--- config.mk ---
export PLATFORM = asap7
export DESIGN_NAME = minibus_timer_slave
export DESIGN_NICKNAME = d
export VERILOG_FILES = /design/src/rtl/minibus_timer_slave.sv
export SDC_FILE = /design/constraint.sdc
export NUM_CORES = 1
export LEC_CHECK = 0
export BUFFER_PORTS_ARGS = -buffer_cell BUFx4_ASAP7_75t_R
export CORE_AREA = 1 1 19.8 29.4
export CORNER = BC
export CTS_BUF_LIST = BUFx4_ASAP7_75t_R BUFx8_ASAP7_75t_R
export DETAILED_ROUTE_END_ITERATION = 10
export DIE_AREA = 0 0 20.8 30.4
export PLACE_DENSITY = 0.63
export REMOVE_ABC_BUFFERS = 1
export SLEW_MARGIN = 20
export SYNTH_ARGS = -nofsm -noshare
export SYNTH_HDL_FRONTEND = slang
export SYNTH_SLANG_ARGS = --single-unit
export TNS_END_PERCENT = 1
--- constraint.sdc ---
# times in ps, capacitances in fF
create_clock -name clk -period 668 [get_ports clk]
set_clock_uncertainty 15 [all_clocks]
set_input_delay 66.8 -clock clk [delete_from_list [all_inputs] [get_ports clk]]
set_output_delay 66.8 -clock clk [all_outputs]
set_load 2 [all_outputs]
--- src/rtl/minibus_timer_slave.sv ---
// minibus_timer_slave: 64-bit memory-mapped timer on a minibus slave port with wait-state handshake.
// Optional build macro MINIBUS_TIMER_ERR_EN reports unmapped or misaligned accesses through res_error_o.
`timescale 1ns/1ps
`default_nettype none

module minibus_timer_slave #(
  parameter int unsigned WAIT_STATES = 1,
  parameter int unsigned PRESCALE    = 1
) (
  input  logic        clk,
  input  logic        rst,
  input  logic        sel_i,
  input  logic [31:0] req_addr_i,
  input  logic [31:0] req_data_i,
  input  logic        req_ren_i,
  input  logic        req_wen_i,
  input  logic [3:0]  req_byte_en_i,
  output logic [31:0] res_data_o,
  output logic        res_ready_o,
  output logic        res_error_o,
  output logic        timer_irq_o
);

  localparam logic [3:0]  WS_INIT    = (WAIT_STATES == 0) ? 4'd0 : 4'(WAIT_STATES - 1);
  localparam logic [15:0] PRESC_LAST = 16'(PRESCALE - 1);

  typedef enum logic [1:0] {S_IDLE = 2'd0, S_WAIT = 2'd1, S_RESP = 2'd2} state_t;

  state_t      state_q;
  logic [3:0]  wcnt_q;
  logic [4:0]  addr_q;
  logic [31:0] wdata_q;
  logic [3:0]  be_q;
  logic        wen_q;
  logic        legal_q;
  logic        ready_q;
  logic [31:0] rdata_q;

  logic [63:0] mtime_q, mtime_d;
  logic [63:0] cmp_q, cmp_d;
  logic        en_q, en_d;
  logic        irq_en_q, irq_en_d;
  logic        pend_q, pend_d;
  logic        irq_q;
  logic [15:0] presc_q;

  logic        w_valid;
  logic [4:0]  w_rd_addr;
  logic        w_rd_ok;
  logic [31:0] w_rd_data;
  logic        w_tick;
  logic        w_commit;
  logic        w_w1c;
  logic        w_unused;

  assign w_unused  = ^req_addr_i[31:5];
  assign w_valid   = sel_i & (req_ren_i | req_wen_i);
  // In IDLE the address comes straight from the bus so WAIT_STATES=0 can respond immediately.
  assign w_rd_addr = (state_q == S_IDLE) ? req_addr_i[4:0] : addr_q;
  assign w_rd_ok   = (w_rd_addr[1:0] == 2'b00) && (w_rd_addr[4:2] <= 3'd5);
  assign w_tick    = en_q && (presc_q == PRESC_LAST);
  assign w_commit  = (state_q == S_RESP) && wen_q && legal_q;

  function automatic logic [31:0] merge_bytes(input logic [31:0] old_v,
                                              input logic [31:0] new_v,
                                              input logic [3:0]  be);
    logic [31:0] r;
    r = old_v;
    for (int b = 0; b < 4; b++) begin
      if (be[b]) r[8*b +: 8] = new_v[8*b +: 8];
    end
    return r;
  endfunction

  always_comb begin
    w_rd_data = 32'd0;
    if (w_rd_ok) begin
      case (w_rd_addr[4:2])
        3'd0:    w_rd_data = mtime_q[31:0];
        3'd1:    w_rd_data = mtime_q[63:32];
        3'd2:    w_rd_data = cmp_q[31:0];
        3'd3:    w_rd_data = cmp_q[63:32];
        3'd4:    w_rd_data = {30'd0, irq_en_q, en_q};
        3'd5:    w_rd_data = {31'd0, pend_q};
        default: w_rd_data = 32'd0;
      endcase
    end
  end

  // Written bytes override the incremented value; the other half keeps its normal increment.
  always_comb begin
    mtime_d  = mtime_q + {63'd0, w_tick};
    cmp_d    = cmp_q;
    en_d     = en_q;
    irq_en_d = irq_en_q;
    w_w1c    = 1'b0;
    if (w_commit) begin
      case (addr_q[4:2])
        3'd0: mtime_d[31:0]  = merge_bytes(mtime_d[31:0], wdata_q, be_q);
        3'd1: mtime_d[63:32] = merge_bytes(mtime_d[63:32], wdata_q, be_q);
        3'd2: cmp_d[31:0]    = merge_bytes(cmp_q[31:0], wdata_q, be_q);
        3'd3: cmp_d[63:32]   = merge_bytes(cmp_q[63:32], wdata_q, be_q);
        3'd4: begin
          if (be_q[0]) begin
            en_d     = wdata_q[0];
            irq_en_d = wdata_q[1];
          end
        end
        3'd5: w_w1c = be_q[0] & wdata_q[0];
        default: ;
      endcase
    end
    pend_d = (en_q && (mtime_q >= cmp_q)) | (pend_q & ~w_w1c);
  end

  always_ff @(posedge clk or posedge rst) begin
    if (rst) begin
      mtime_q  <= 64'd0;
      cmp_q    <= {64{1'b1}};
      en_q     <= 1'b0;
      irq_en_q <= 1'b0;
      pend_q   <= 1'b0;
      irq_q    <= 1'b0;
      presc_q  <= 16'd0;
    end else begin
      mtime_q  <= mtime_d;
      cmp_q    <= cmp_d;
      en_q     <= en_d;
      irq_en_q <= irq_en_d;
      pend_q   <= pend_d;
      irq_q    <= pend_q & irq_en_q;
      if (en_q) presc_q <= w_tick ? 16'd0 : presc_q + 16'd1;
    end
  end

`ifdef MINIBUS_TIMER_ERR_EN
  logic error_q;
`endif

  always_ff @(posedge clk or posedge rst) begin
    if (rst) begin
      state_q <= S_IDLE;
      wcnt_q  <= 4'd0;
      addr_q  <= 5'd0;
      wdata_q <= 32'd0;
      be_q    <= 4'd0;
      wen_q   <= 1'b0;
      legal_q <= 1'b0;
      ready_q <= 1'b0;
      rdata_q <= 32'd0;
`ifdef MINIBUS_TIMER_ERR_EN
      error_q <= 1'b0;
`endif
    end else begin
      case (state_q)
        S_IDLE: begin
          if (w_valid) begin
            addr_q  <= req_addr_i[4:0];
            wdata_q <= req_data_i;
            be_q    <= req_byte_en_i;
            wen_q   <= req_wen_i;
            legal_q <= w_rd_ok;
            wcnt_q  <= WS_INIT;
            if (WAIT_STATES == 0) begin
              state_q <= S_RESP;
              ready_q <= 1'b1;
              rdata_q <= w_rd_data;
`ifdef MINIBUS_TIMER_ERR_EN
              error_q <= ~w_rd_ok;
`endif
            end else begin
              state_q <= S_WAIT;
            end
          end
        end
        S_WAIT: begin
          if (wcnt_q == 4'd0) begin
            state_q <= S_RESP;
            ready_q <= 1'b1;
            rdata_q <= w_rd_data;
`ifdef MINIBUS_TIMER_ERR_EN
            error_q <= ~w_rd_ok;
`endif
          end else begin
            wcnt_q <= wcnt_q - 4'd1;
          end
        end
        S_RESP: begin
          state_q <= S_IDLE;
          ready_q <= 1'b0;
          rdata_q <= 32'd0;
`ifdef MINIBUS_TIMER_ERR_EN
          error_q <= 1'b0;
`endif
        end
        default: state_q <= S_IDLE;
      endcase
    end
  end

  assign res_data_o  = rdata_q;
  assign res_ready_o = ready_q;
  assign timer_irq_o = irq_q;
`ifdef MINIBUS_TIMER_ERR_EN
  assign res_error_o = error_q;
`else
  assign res_error_o = 1'b0;
`endif

endmodule

`default_nettype wire
Yosys cells after proc, flatten, opt, wreduce, memory -nomap -nowiden:

Index checks and enable logic that the tools add are counted.

* order comparisons: 2
* add/sub/neg operators: 3
* bitwise gates (word level): 7
* eq/ne operators: 15
* reduce and logical (&&, ||, !) cells: 26
* multiplexer cells: 27

Operators by type and width (count)
* $pmux 32 s6: 1
* $mux 32: 4
* $add 64x1->64: 1
* $ge 64x64->1: 1
* $mux 64: 1
* $mux 8: 8
* $pmux 32 s2: 1
* $reduce_and 3->1: 10
* $add 16x1->16 const B: 1
* $logic_not 16->1: 1
* $mux 16: 1
* $eq 3x2->1 const B: 4
* $eq 3x3->1 const B: 4
* $mux 4: 2
* $pmux 4 s2: 1
* $eq 3x1->1 const B: 2
* $logic_not 3->1: 2
* $ne 2x2->1 const B: 3
* $reduce_and 2->1: 3
* $logic_and 1x1->1: 5
* $mux 5: 1
* $and 1x1->1: 4
* $logic_not 2->1: 2
* $logic_not 4->1: 1
* 11 further kinds: 16

* register bits: 230
* input port bits: 73
* logic and storage cells: 103

Logic depth before layout (Yosys ltp):

Gate-level depths: netlist (run 1).

* word-level depth: 7
* gate-level depth with buffers: 9
* mapped depth without buffers: 8

Least setup slack after synthesis (run 1):

Ideal clock, no wire load.

* path type: register to register
* from: register presc_q[3]
* to: register mtime_q[55]
* stages on the path, launching flop included: 10
* arrival: 294.3 ps
* setup slack: 344.0 ps
* library setup time: 14.7 ps
* buffers on the path: 1
* required time: 638.3 ps
* cells stage by stage: DFFASRHQNx1 > NAND2x1 > OR5x1 > OR5x1 > BUFx2 > OR4x1 > OR3x1 > OR5x1 > XOR2x2 > AO21x1

* cells in the longest elaborated chain, start to end: 6

Ends and longest elaborated chain
* start: declaration: RTL line 45 `logic [15:0] presc_q;`
* start signal: assignment: RTL line 132 `if (en_q) presc_q <= w_tick ? 16'd0 : presc_q + 16'd1;`
* $logic_not 16->1 *: RTL line 61 `assign w_tick = en_q && (presc_q == PRESC_LAST);`
* $logic_and 1x1->1 *: RTL line 61
* $add 64x1->64 *: RTL line 92 `mtime_d = mtime_q + {63'd0, w_tick};`
* $mux 8: RTL line 70 `if (be[b]) r[8*b +: 8] = new_v[8*b +: 8];`
* $mux 32: RTL line 98 `case (addr_q[4:2])`
* $mux 64 *: RTL line 97 `if (w_commit) begin`
* via mtime_d[55]: RTL line 39 `logic [63:0] mtime_q, mtime_d;`
* end signal: assignment: RTL line 126 `mtime_q <= mtime_d;`
* end: declaration: RTL line 39

The timed path passes the listed nets; every way through them passes the cells marked *.
A chain may end at the register's enable or synchronous reset.

Worst setup path after layout (run 1):

* from: register en_q
* to: register mtime_q[55]

* cells in the longest elaborated chain, start to end: 5

Ends and longest elaborated chain
* start: declaration: RTL line 41 `logic en_q, en_d;`
* start signal: assignment: RTL line 128 `en_q <= en_d;`
* $logic_and 1x1->1 *: RTL line 61
* $add 64x1->64 *: RTL line 92
* $mux 8: RTL line 70
* $mux 32: RTL line 98
* $mux 64 *: RTL line 97
* via mtime_d[55]: RTL line 39

Marks and branches as above.

==> out/qor.csv, run 1 <==
stage,metric,value,unit
floorplan,Starting Density,39.75,%
sta,Slew headroom,45.58,%
logic_synthesis,Yosys top cell area share,41.69,%
clock_tree,CTS root buf,BUFx8,
sta,Worst Tran Pin Value,174.2,ps
worst_setup_path,FF-to-FF End,mtime_q[55]$_DFF_PP0_,
sta,highest clock rate,2614,MHz
clock_tree,clock sink count,230,
worst_setup_path,Most Frequent Cell on Critical Path,OR5x1,
power,Pleak,126.5,nW
placement,hpwl dp,3.548,mm
sta,setup repair after global routing missed its margin,no,
floorplan,I/O pin cnt,108,
finish,Finished Cell Area,233.5,um2
clock_tree,clock slew seen by the registers of the worst setup and hold paths,12,ps
finish,fin util,44.37,%
logic_synthesis,synthesized cell area,209.1,um2
sta,Fin. Hold Viols,0,
routing,DRC Markers,0,
logic_synthesis,most common cell in the netlist,DFFASRHQNx1,
routing,1st-pass router iterations,4,
power,Seq pwr share,37.6,%
logic_synthesis,"Seq/Total Area, Yosys",41.69,%
power,design internal power,1.467,mW
clock_tree,later-pin clock latency in the skew report,64,ps
min_path,HP Start,req_data_i[8],
routing,WL per Instance,2.535,um
worst_setup_path,critical path class,reg2reg,
sta,Period minus WS final,382.6,ps
floorplan,Placeable Area,526.2,um2
worst_setup_path,WP data required,702,ps
worst_setup_path,"Max FO, Critical Path",9,
worst_setup_path,reg-to-reg critical path startpoint,en_q$_DFFE_PP0P_,
sta,Fin Setup TNS,0,ps
sta,fin crit share,57.28,%
worst_setup_path,"critical path, cell by cell",OR5x1 -> OR5x1 -> OR4x1 -> OR3x1 -> OR5x1 -> XOR2x2 -> AO21x1,
worst_setup_path,R2R setup slack,285,ps
power,clock share of power,20.2,%
routing,antenna violation net count after detailed routing,0,
min_path,Min-Delay Path Class,in2reg,
grt,grt ovf,0,
logic_synthesis,Mapped Cells,1472,
worst_setup_path,slowest CP cell,DFFASRHQNx1,
sta,pins over their slew limit,0,
logic_synthesis,"top cells by count, synth","DFFASRHQNx1 (230), AND2x2 (140), INVx1 (124)",
clock_tree,CTS resizes,0,
floorplan,Die Footprint,632.3,um2
grt,Total GRT Usage,9.133,%
power,Sw Share,36.24,%
finish,Final #Nets,1774,
clock_tree,Post-CTS Hold Buffers,0,
sta,Hold WS,6.200,ps
floorplan,die span in y,30.40,um
logic_synthesis,Synth area leader,DFFASRHQNx1,
finish,ratio of cells with drive above 1 in the final layout,35.10,%
clock_tree,CTS tree,built,
job,# Max-Cap Violations,0,
worst_setup_path,Critical Path Max Stage Delay,72,ps
sta,post-route setup slack,285.4,ps
logic_synthesis,Synth Register Bits,230,
finish,synthesis-to-layout area growth,11.64,%
logic_synthesis,most common flop cell mapped by yosys,DFFASRHQNx1,
routing,Via Count,14110,
clock_tree,buffer depth of the longest clock path,3,
min_path,hold path depth,2,
placement,gpl congestion,0.5891,
routing,drt initial violations,345,
logic_synthesis,largest cells by area after synthesis,"DFFASRHQNx1 (42%), AND2x2 (5.9%), XNOR2x2 (5.4%)",
logic_synthesis,async set or reset register ratio after synthesis,100.0,%
grt,vias in the first global route,12840,
grt,first-pass GRT wire length,7.313,mm
placement,pre-CTS WS,293.5,ps
worst_setup_path,R2R cell count,7,
grt,largest net degree at the start of global routing,109,
logic_synthesis,Netlist cell types,40,
finish,FILL cells,2712,
placement,DP Area,225.5,um2
worst_setup_path,startpoint types,flop,
power,worst IR drop on VDD,0.003002,V
routing,vias per cell,7.326,
clock_tree,H-tree levels,1,
finish,Multi-input gate area,107.8,um2
logic_synthesis,Ys Warns,1,
finish,Register Area,87.19,um2
power,Gate power share,42.3,%
finish,Antenna Cells,0,
routing,DRT Wirelength,4.882,mm
sta,final setup vio count,0,
floorplan,die extent in x,20.80,um
run_status,status,completed,
worst_setup_path,crit path DAT,417,ps
clock_tree,post-CTS setup buffers,0,
min_path,hold path endpoint,wdata_q[8]$_DFFE_PP0P_,
placement,number of I/O port buffers,79,
worst_setup_path,crit path capture type,flop,
power,P per Cell Area,9852,nW/um2
floorplan,row count,104,
clock_tree,Num CTS Buffers,27,
logic_synthesis,Mean Syn Cell Area,0.1421,um2
power,Net Sw Power,0.8336,mW
## state kept, by name, indices dropped and copies added (netlist names), 2 cells and up
signal      count
presc_q        16
state_q         2
wcnt_q          4
res_data_o     32
be_q            4
cmp_q          64
wdata_q        32
addr_q          5
mtime_q        64
## per-layer routing
layer	track usage, %	wire (um)	vias to the layer above	share of wire, %
M1	-	-	5207	-
M2	19.08	1708	8159	35
M3	21.82	2791	646	57
M4	1.251	282	97	5.8
M5	1.520	99	0	2.0
M6	0	0	0	0
M7	0	0	-	0
## cells by family (layout without fill, tap and decap cells)
group / count (synthesis) / after routing / share of synthesized area (%)
AND/OR/NAND/NOR: 523 / 523 / 22.70
AO/OA/AOI/OAI: 346 / 346 / 19.12
buffers and inverters: 242 / 259 / 6.762
flip-flops: 230 / 230 / 41.69
XOR/XNOR: 114 / 114 / 8.749
adder cells (fa/ha/maj): 15 / 15 / 0.9412
other: 2 / 231 / 0.04183
## layout make-up
type / count / area share [%]
Sequential cell: 230 / 37.34
Timing Repair Buffer: 89 / 4.078
Inverter: 124 / 2.335
Multi-Input combinational cell: 998 / 46.16
Clock buffer: 44 / 3.110
Tap cell: 208 / 2.598
Tie cell: 231 / 4.327
Clock inverter: 2 / 0.04996
## power groups by stage
stage	clock (mW)	sequential, mW	combinational (mW)
global placement	0	0.872	0.955
CTS	0.468	0.864	0.966
floorplan	0	0.834	0.863
detailed placement	0	0.873	0.963
global route	0.486	0.877	1.01
finish	0.464	0.864	0.972
## placed cells by master, fill, tap and decap left out, types with 21 or more instances in the layout
master,n
XOR2x2,43
BUFx4,85
OR3x1,78
AND2x2,140
OA211x2,21
DFFASRHQNx1,230
XNOR2x2,70
INVx1,123
OR4x1,47
NAND2x1,119
AOI21x1,40
TIEHIx1,230
OA33x2,23
AO21x1,63
OR2x2,31
NOR2x1,68
OAI22x1,35
BUFx8,38
OA21x2,107
## stage by stage
step           instances  power, mW
2_1_floorplan       1583      1.697
3_3_place_gp        1878      1.827
3_5_place_dp        1878      1.836
4_1_cts             1924      2.299
5_1_grt             1926      2.368
6_report            1926      2.300
## worst max-delay path: cells and delay by family (launching register included)
| family | cells | cell delay, ps |
|---|---|---|
| xor gates and xnor gates | 1 | 25 |
| and+or+nand+nor | 5 | 236 |
| DFF | 1 | 72 |
| AOI/OAI and AO/OA | 1 | 13 |
## how the worst max path moves through the flow
| stage | end | start |
|---|---|---|
| after floorplan | cmp_q[0]$_DFFE_PP1P_ | rst |
| after global placement | mtime_q[55]$_DFF_PP0_ | en_q$_DFFE_PP0P_ |
| after detailed placement | mtime_q[55]$_DFF_PP0_ | en_q$_DFFE_PP0P_ |
| after CTS | mtime_q[55]$_DFF_PP0_ | en_q$_DFFE_PP0P_ |
| after global routing | mtime_q[55]$_DFF_PP0_ | en_q$_DFFE_PP0P_ |
| final | mtime_q[55]$_DFF_PP0_ | en_q$_DFFE_PP0P_ |
No activity file was read; power rests on OpenSTA's default activity.
==> run 2, diff against run 1 <==
==> constraint.sdc (replaced) <==
# times in ps, capacitances in fF
create_clock -name clk -period 340 [get_ports clk]
set_clock_uncertainty 15 [all_clocks]
set_input_delay 34 -clock clk [delete_from_list [all_inputs] [get_ports clk]]
set_output_delay 34 -clock clk [all_outputs]
set_load 2 [all_outputs]
==> run 2 against run 1 <==
  * Core utilization grew 3.0 points
  * Clock power grew 100%
  * Sequential power grew 84%
  * Sequential cell count is the same
  * Largest cell class unchanged
  * Wire length grew 5.1%
==> out/qor.csv, run 2 (synthesized netlist as in run 1, its figures left out) <==
stage,metric,value,unit,change
sta,Fin. Hold Viols,0,,unchanged
worst_setup_path,crit path capture type,flop,,
floorplan,Placeable Area,526.2,um2,unchanged
finish,Largest regs,"cmp_q x64, mtime_q x64",,
sta,setup repair after global routing missed its margin,no,,
routing,vias per cell,7.154,,-2.3%
worst_setup_path,R2R setup slack,10,ps,-275 ps
worst_setup_path,WP data required,375,ps,-327 ps
floorplan,I/O pin cnt,108,,unchanged
clock_tree,Num CTS Buffers,28,,+3.7%
routing,antenna violation net count after detailed routing,0,,unchanged
clock_tree,H-tree levels,1,,unchanged
routing,DRT Wirelength,5.129,mm,+5.1%
placement,DP Area,231.8,um2,+2.8%
clock_tree,clock slew seen by the registers of the worst setup and hold paths,12,ps,about the same
sta,pins over their slew limit,0,,unchanged
min_path,HP Start,req_data_i[12],,
worst_setup_path,"Max FO, Critical Path",4,,-5
min_path,hold path depth,5,,+3
finish,Antenna Cells,0,,unchanged
floorplan,Starting Density,39.75,%,unchanged
floorplan,die span in y,30.40,um,unchanged
placement,gpl congestion,0.6157,,+4.5%
sta,post-route setup slack,10.35,ps,-275.0 ps
finish,Final #Nets,1973,,+11%
run_status,status,completed,,
sta,fin crit share,96.96,%,+40 points
clock_tree,later-pin clock latency in the skew report,66,ps,about the same
routing,Via Count,15230,,+7.9%
sta,Period minus WS final,329.7,ps,-52.96 ps
finish,Finished Cell Area,249.2,um2,+6.7%
routing,DRC Markers,0,,unchanged
worst_setup_path,Critical Path Max Stage Delay,44,ps,-28 ps
floorplan,die extent in x,20.80,um,unchanged
clock_tree,clock sink count,230,,unchanged
finish,fin util,47.35,%,+3.0 points
placement,pre-CTS WS,17.03,ps,-276.4 ps
worst_setup_path,R2R cell count,8,,+1
grt,Total GRT Usage,9.718,%,+0.59 points
routing,1st-pass router iterations,4,,unchanged
sta,Worst Tran Pin Value,114.9,ps,-59.26 ps
worst_setup_path,slowest CP cell,OR4x1,,
placement,hpwl dp,3.874,mm,+9.2%
worst_setup_path,FF-to-FF End,mtime_q[52]$_DFF_PP0_,,
finish,synthesis-to-layout area growth,19.14,%,
finish,ratio of cells with drive above 1 in the final layout,41.96,%,+6.9 points
worst_setup_path,crit path DAT,365,ps,-52 ps
grt,grt ovf,0,,unchanged
routing,M4 WL post-DR,305,um,+8.2%
job,# Max-Cap Violations,0,,unchanged
routing,wl on M2,1.767,mm,+3.5%
worst_setup_path,critical path class,reg2reg,,
min_path,hold path endpoint,wdata_q[12]$_DFFE_PP0P_,,
sta,final setup vio count,0,,unchanged
routing,M3 wire len,2.904,mm,+4.0%
clock_tree,buffer depth of the longest clock path,3,,unchanged
sta,highest clock rate,3034,MHz,+16%
routing,drt initial violations,282,,-18%
clock_tree,CTS root buf,BUFx8,,
clock_tree,CTS tree,built,,
finish,most frequent cells in the layout,"DFFASRHQNx1 (230), TIEHIx1 (230), AND2x2 (140)",,
power,P per Cell Area,19010,nW/um2,+93%
worst_setup_path,"critical path, cell by cell",OR4x1 -> OR3x1 -> OR3x1 -> OR4x1 -> OR4x1 -> OR5x1 -> XNOR2x2 -> AO21x1,,
worst_setup_path,Most Frequent Cell on Critical Path,OR4x1,,
floorplan,row count,104,,unchanged
worst_setup_path,CP startpoint,mtime_q[13]$_DFF_PP0_,,
clock_tree,CTS resizes,0,,unchanged
placement,number of I/O port buffers,79,,unchanged
routing,WL per Instance,2.409,um,-5.0%
worst_setup_path,startpoint types,flop,,
power,worst IR drop on VDD,0.006179,V,+110%
grt,largest net degree at the start of global routing,58,,-47%
power,Pleak,139.7,nW,+10%
floorplan,Die Footprint,632.3,um2,unchanged
min_path,Min-Delay Path Class,in2reg,,
power,"Power, Total",4.736,mW,+110%
grt,first-pass GRT wire length,7.819,mm,+6.9%
worst_setup_path,reg-to-reg critical path startpoint,mtime_q[13]$_DFF_PP0_,,
sta,Slew headroom,64.10,%,+19 points
grt,vias in the first global route,14080,,+9.7%
-- run 2: cell count changes in the layout (fill, tap and decap cells not counted), sizes merged --
cell / delta
INV: +7
BUF: +196
-- run 2: what timing repair did --
action                     4_1_cts  5_1_grt
setup endpoints to repair        0        0
hold endpoints to repair        67        0
hold buffers                   131        0
setup buffers                    0        0
-- run 2: final cells by class --
class                      instances  area [um2]
multi-input combinational        998       107.8
tap                              208       6.065
clock buffer                      42       7.203
fill                            2733       277.0
sequential                       230       87.19
timing repair buffer             287       24.76
tie                              231       10.10
clock inverter                     9      0.6124
inverter                         124       5.453
-- run 2: report_power, final --
group | switching (mW) | leakage [nW] | total, mW | internal (mW)
Sequential | 0.374 | 25.4 | 1.59 | 1.21
Clock | 0.391 | 6.63 | 0.943 | 0.552
Combinational | 0.950 | 108 | 2.21 | 1.25
-- run 2: worst max path at each step --
stage / endpoint / slack (ps) / depth (start not counted)
CTS: mtime_q[52]$_DFF_PP0_ / 12 / 8
floorplan: cmp_q[0]$_DFFE_PP1P_ / -376 / 1
detailed placement: mtime_q[52]$_DFF_PP0_ / 17 / 8
global route: mtime_q[52]$_DFF_PP0_ / 6 / 8
finish: mtime_q[52]$_DFF_PP0_ / 10 / 8
global placement: mtime_q[52]$_DFF_PP0_ / 20 / 8
-- run 2: critical path: cells and delay by family (launching register included) --
family | cells | cell delay, ps
flops | 1 | 43
xor+xnor | 1 | 22
compound gates | 1 | 13
simple gates | 6 | 217
-- run 2: layer usage --
layer | share of wire (%) | GRT usage [%]
M7 | 0 | 0
M6 | 0 | 0
M5 | 2.9 | 2.127
M4 | 5.9 | 1.264
M3 | 57 | 23.08
M2 | 34 | 20.07
-- run 2: metrics by stage --
step                      std cells  TNS, ps  hold slack [ps]
after global placement         1947        0            23.41
after detailed placement       1947        0            23.79
after CTS                      2129        0            2.853
after floorplan                1583   -59615            22.31
final                          2129        0            7.340
after global routing           2129        0            4.106
==> run 3, diff against run 2 <==
--- a/config.mk
+++ b/config.mk
@@ -6,12 +6,11 @@
 export NUM_CORES = 1
 export LEC_CHECK = 0
 export BUFFER_PORTS_ARGS = -buffer_cell BUFx4_ASAP7_75t_R
-export CORE_AREA = 1 1 19.8 29.4
+export CORE_AREA = 1 1 24 24.2
 export CORNER = BC
 export CTS_BUF_LIST = BUFx4_ASAP7_75t_R BUFx8_ASAP7_75t_R
 export DETAILED_ROUTE_END_ITERATION = 10
-export DIE_AREA = 0 0 20.8 30.4
-export PLACE_DENSITY = 0.63
+export DIE_AREA = 0 0 25 25.2
 export REMOVE_ABC_BUFFERS = 1
 export SLEW_MARGIN = 20
 export SYNTH_ARGS = -nofsm -noshare
==> run 3 against run 2 <==
  * Global-route usage is essentially flat
  * Register-to-register slack is essentially flat
  * Hold slack lost 0.11 ps
  * Sequential power is essentially flat
==> out/qor.csv, run 3 (synthesized netlist as in run 1, its figures left out) <==
stage,metric,value,unit,change
routing,1st-pass router iterations,4,,unchanged
clock_tree,Num CTS Buffers,29,,+3.6%
clock_tree,CTS root buf,BUFx8,,
finish,most frequent cells in the layout,"DFFASRHQNx1 (230), TIEHIx1 (230), AND2x2 (140)",,
sta,highest clock rate,3021,MHz,-0.40%
floorplan,Starting Density,39.71,%,-0.041 points
worst_setup_path,WP data required,376,ps,about the same
clock_tree,CTS tree,built,,
finish,fin util,47.11,%,-0.25 points
routing,DRC Markers,0,,unchanged
worst_setup_path,R2R cell count,7,,-1
routing,drt initial violations,454,,+61%
routing,WL per Instance,2.450,um,+1.7%
power,worst IR drop on VDD,0.004403,V,-29%
placement,pre-CTS WS,17.46,ps,+0.4293 ps
grt,vias in the first global route,13940,,-1.0%
placement,hpwl dp,3.799,mm,-1.9%
worst_setup_path,Setup crit end,mtime_q[55]$_DFF_PP0_,,
sta,post-route setup slack,9.013,ps,-1.336 ps
finish,synthesis-to-layout area growth,18.63,%,
finish,FILL cells,2783,,+1.8%
grt,grt ovf,0,,unchanged
clock_tree,clock sink count,230,,unchanged
job,# Max-Cap Violations,0,,unchanged
sta,Hold WS,7.231,ps,-0.1090 ps
sta,Period minus WS final,331.0,ps,+1.336 ps
power,Pleak,140.0,nW,+0.17%
sta,pins over their slew limit,0,,unchanged
routing,DRT Wirelength,5.122,mm,-0.14%
sta,Slew headroom,52.72,%,-11 points
worst_setup_path,FF-to-FF End,mtime_q[55]$_DFF_PP0_,,
finish,Antenna Cells,0,,unchanged
floorplan,Placeable Area,526.7,um2,+0.10%
finish,Layout Cells excl Fill,2091,,-1.8%
power,P per Cell Area,18940,nW/um2,-0.36%
floorplan,I/O pin cnt,108,,unchanged
clock_tree,CTS resizes,0,,unchanged
worst_setup_path,reg-to-reg critical path startpoint,en_q$_DFFE_PP0P_,,
clock_tree,buffer depth of the longest clock path,3,,unchanged
routing,vias per cell,7.342,,+2.6%
finish,Final #Nets,1976,,+0.15%
sta,Fin. Hold Viols,0,,unchanged
worst_setup_path,crit path capture type,flop,,
sta,final setup vio count,0,,unchanged
clock_tree,post-CTS setup buffers,0,,unchanged
sta,Worst Tran Pin Value,151.3,ps,+36.39 ps
worst_setup_path,critical path class,reg2reg,,
finish,ratio of cells with drive above 1 in the final layout,41.96,%,unchanged
placement,number of I/O port buffers,79,,unchanged
routing,Via Count,15350,,+0.80%
worst_setup_path,crit path DAT,367,ps,+3 ps
clock_tree,clock slew seen by the registers of the worst setup and hold paths,12,ps,about the same
min_path,Min-Delay Path Class,in2reg,,
placement,gpl congestion,0.6007,,-2.4%
clock_tree,H-tree levels,1,,unchanged
sta,fin crit share,97.35,%,+0.39 points
grt,first-pass GRT wire length,7.801,mm,-0.23%
grt,largest net degree at the start of global routing,44,,-24%
finish,Largest regs,"cmp_q x64, mtime_q x64",,
clock_tree,later-pin clock latency in the skew report,67,ps,about the same
worst_setup_path,"Max FO, Critical Path",7,,+3
worst_setup_path,startpoint types,flop,,
floorplan,Die Footprint,630.0,um2,-0.37%
sta,setup repair after global routing missed its margin,no,,
run_status,status,completed,,
routing,antenna violation net count after detailed routing,0,,unchanged
floorplan,die extent in x,25,um,+20%
worst_setup_path,CP startpoint,en_q$_DFFE_PP0P_,,
placement,placed insts,1911,,-1.8%
grt,Total GRT Usage,9.742,%,+0.024 points
min_path,HP Start,req_data_i[25],,
floorplan,die span in y,25.20,um,-17%
floorplan,row count,85,,-18%
worst_setup_path,R2R setup slack,9,ps,about the same
## run 3: cell types whose count changed in the layout (fill, tap and decap cells not counted)
cell and change:
BUFx6f +3, INVx2 -3, BUFx4 +4, BUFx8 -3, BUFx3 -1
## run 3: worst min path at each step
stage | endpoint | slack [ps] | cells after the start
after floorplan | res_data_o[31]$_DFFE_PP0P_ | 22 | 1
after global placement | res_data_o[30]$_DFFE_PP0P_ | 24 | 1
after detailed placement | res_data_o[8]$_DFFE_PP0P_ | 24 | 1
after CTS | wdata_q[20]$_DFFE_PP0P_ | 2 | 5
after global routing | wdata_q[19]$_DFFE_PP0P_ | 4 | 5
final | wdata_q[25]$_DFFE_PP0P_ | 7 | 5
## run 3: final cells by class
type	count	area, um2	share of cell area [%]
Tie cell	231	10.10	4.072
Multi-Input combinational cell	998	107.8	43.44
Timing Repair Buffer	289	25.11	10.12
Inverter	124	5.453	2.198
Sequential cell	230	87.19	35.14
Clock inverter	6	0.4374	0.1763
Tap cell	170	4.957	1.998
Clock buffer	43	7.086	2.856
## run 3: critical path, stage by stage, from the launching register on
cell	delay, ps
DFFASRHQNx1	55
OR5x1	43
OR5x1	52
OR4x1	34
OR3x1	36
OR5x1	38
XOR2x2	26
AO21x1	14
## run 3: where the power goes
part,switching [mW],internal (mW),total [mW]
Clock,0.383,0.538,0.920
Combinational,0.937,1.26,2.19
Sequential,0.372,1.21,1.59
Total,1.69,3.01,4.70
## run 3: metal layers
layer / global-route usage, % / part of all wire, % / vias up / wire length, um
M1: - / - / 5611 / -
M2: 23.79 / 39 / 8782 / 1983
M3: 20.31 / 51 / 846 / 2589
M4: 1.729 / 8.3 / 113 / 423
M5: 1.582 / 2.4 / 0 / 125
M6: 0 / 0 / 0 / 0
M7: 0 / 0 / - / 0
## run 3: timing repair
item | CTS | global route
hold endpoints to repair | 65 | 0
setup endpoints to repair | 0 | 0
hold buffers | 131 | 0
## run 3: stage by stage
step                instance area (um2)  power (mW)  TNS [ps]
floorplan                         210.4       3.334    -59615
global placement                  231.0       3.697         0
detailed placement                231.0       3.711         0
CTS                               248.1       4.700         0
global route                      248.1       4.849         0
finish                            248.1       4.699         0
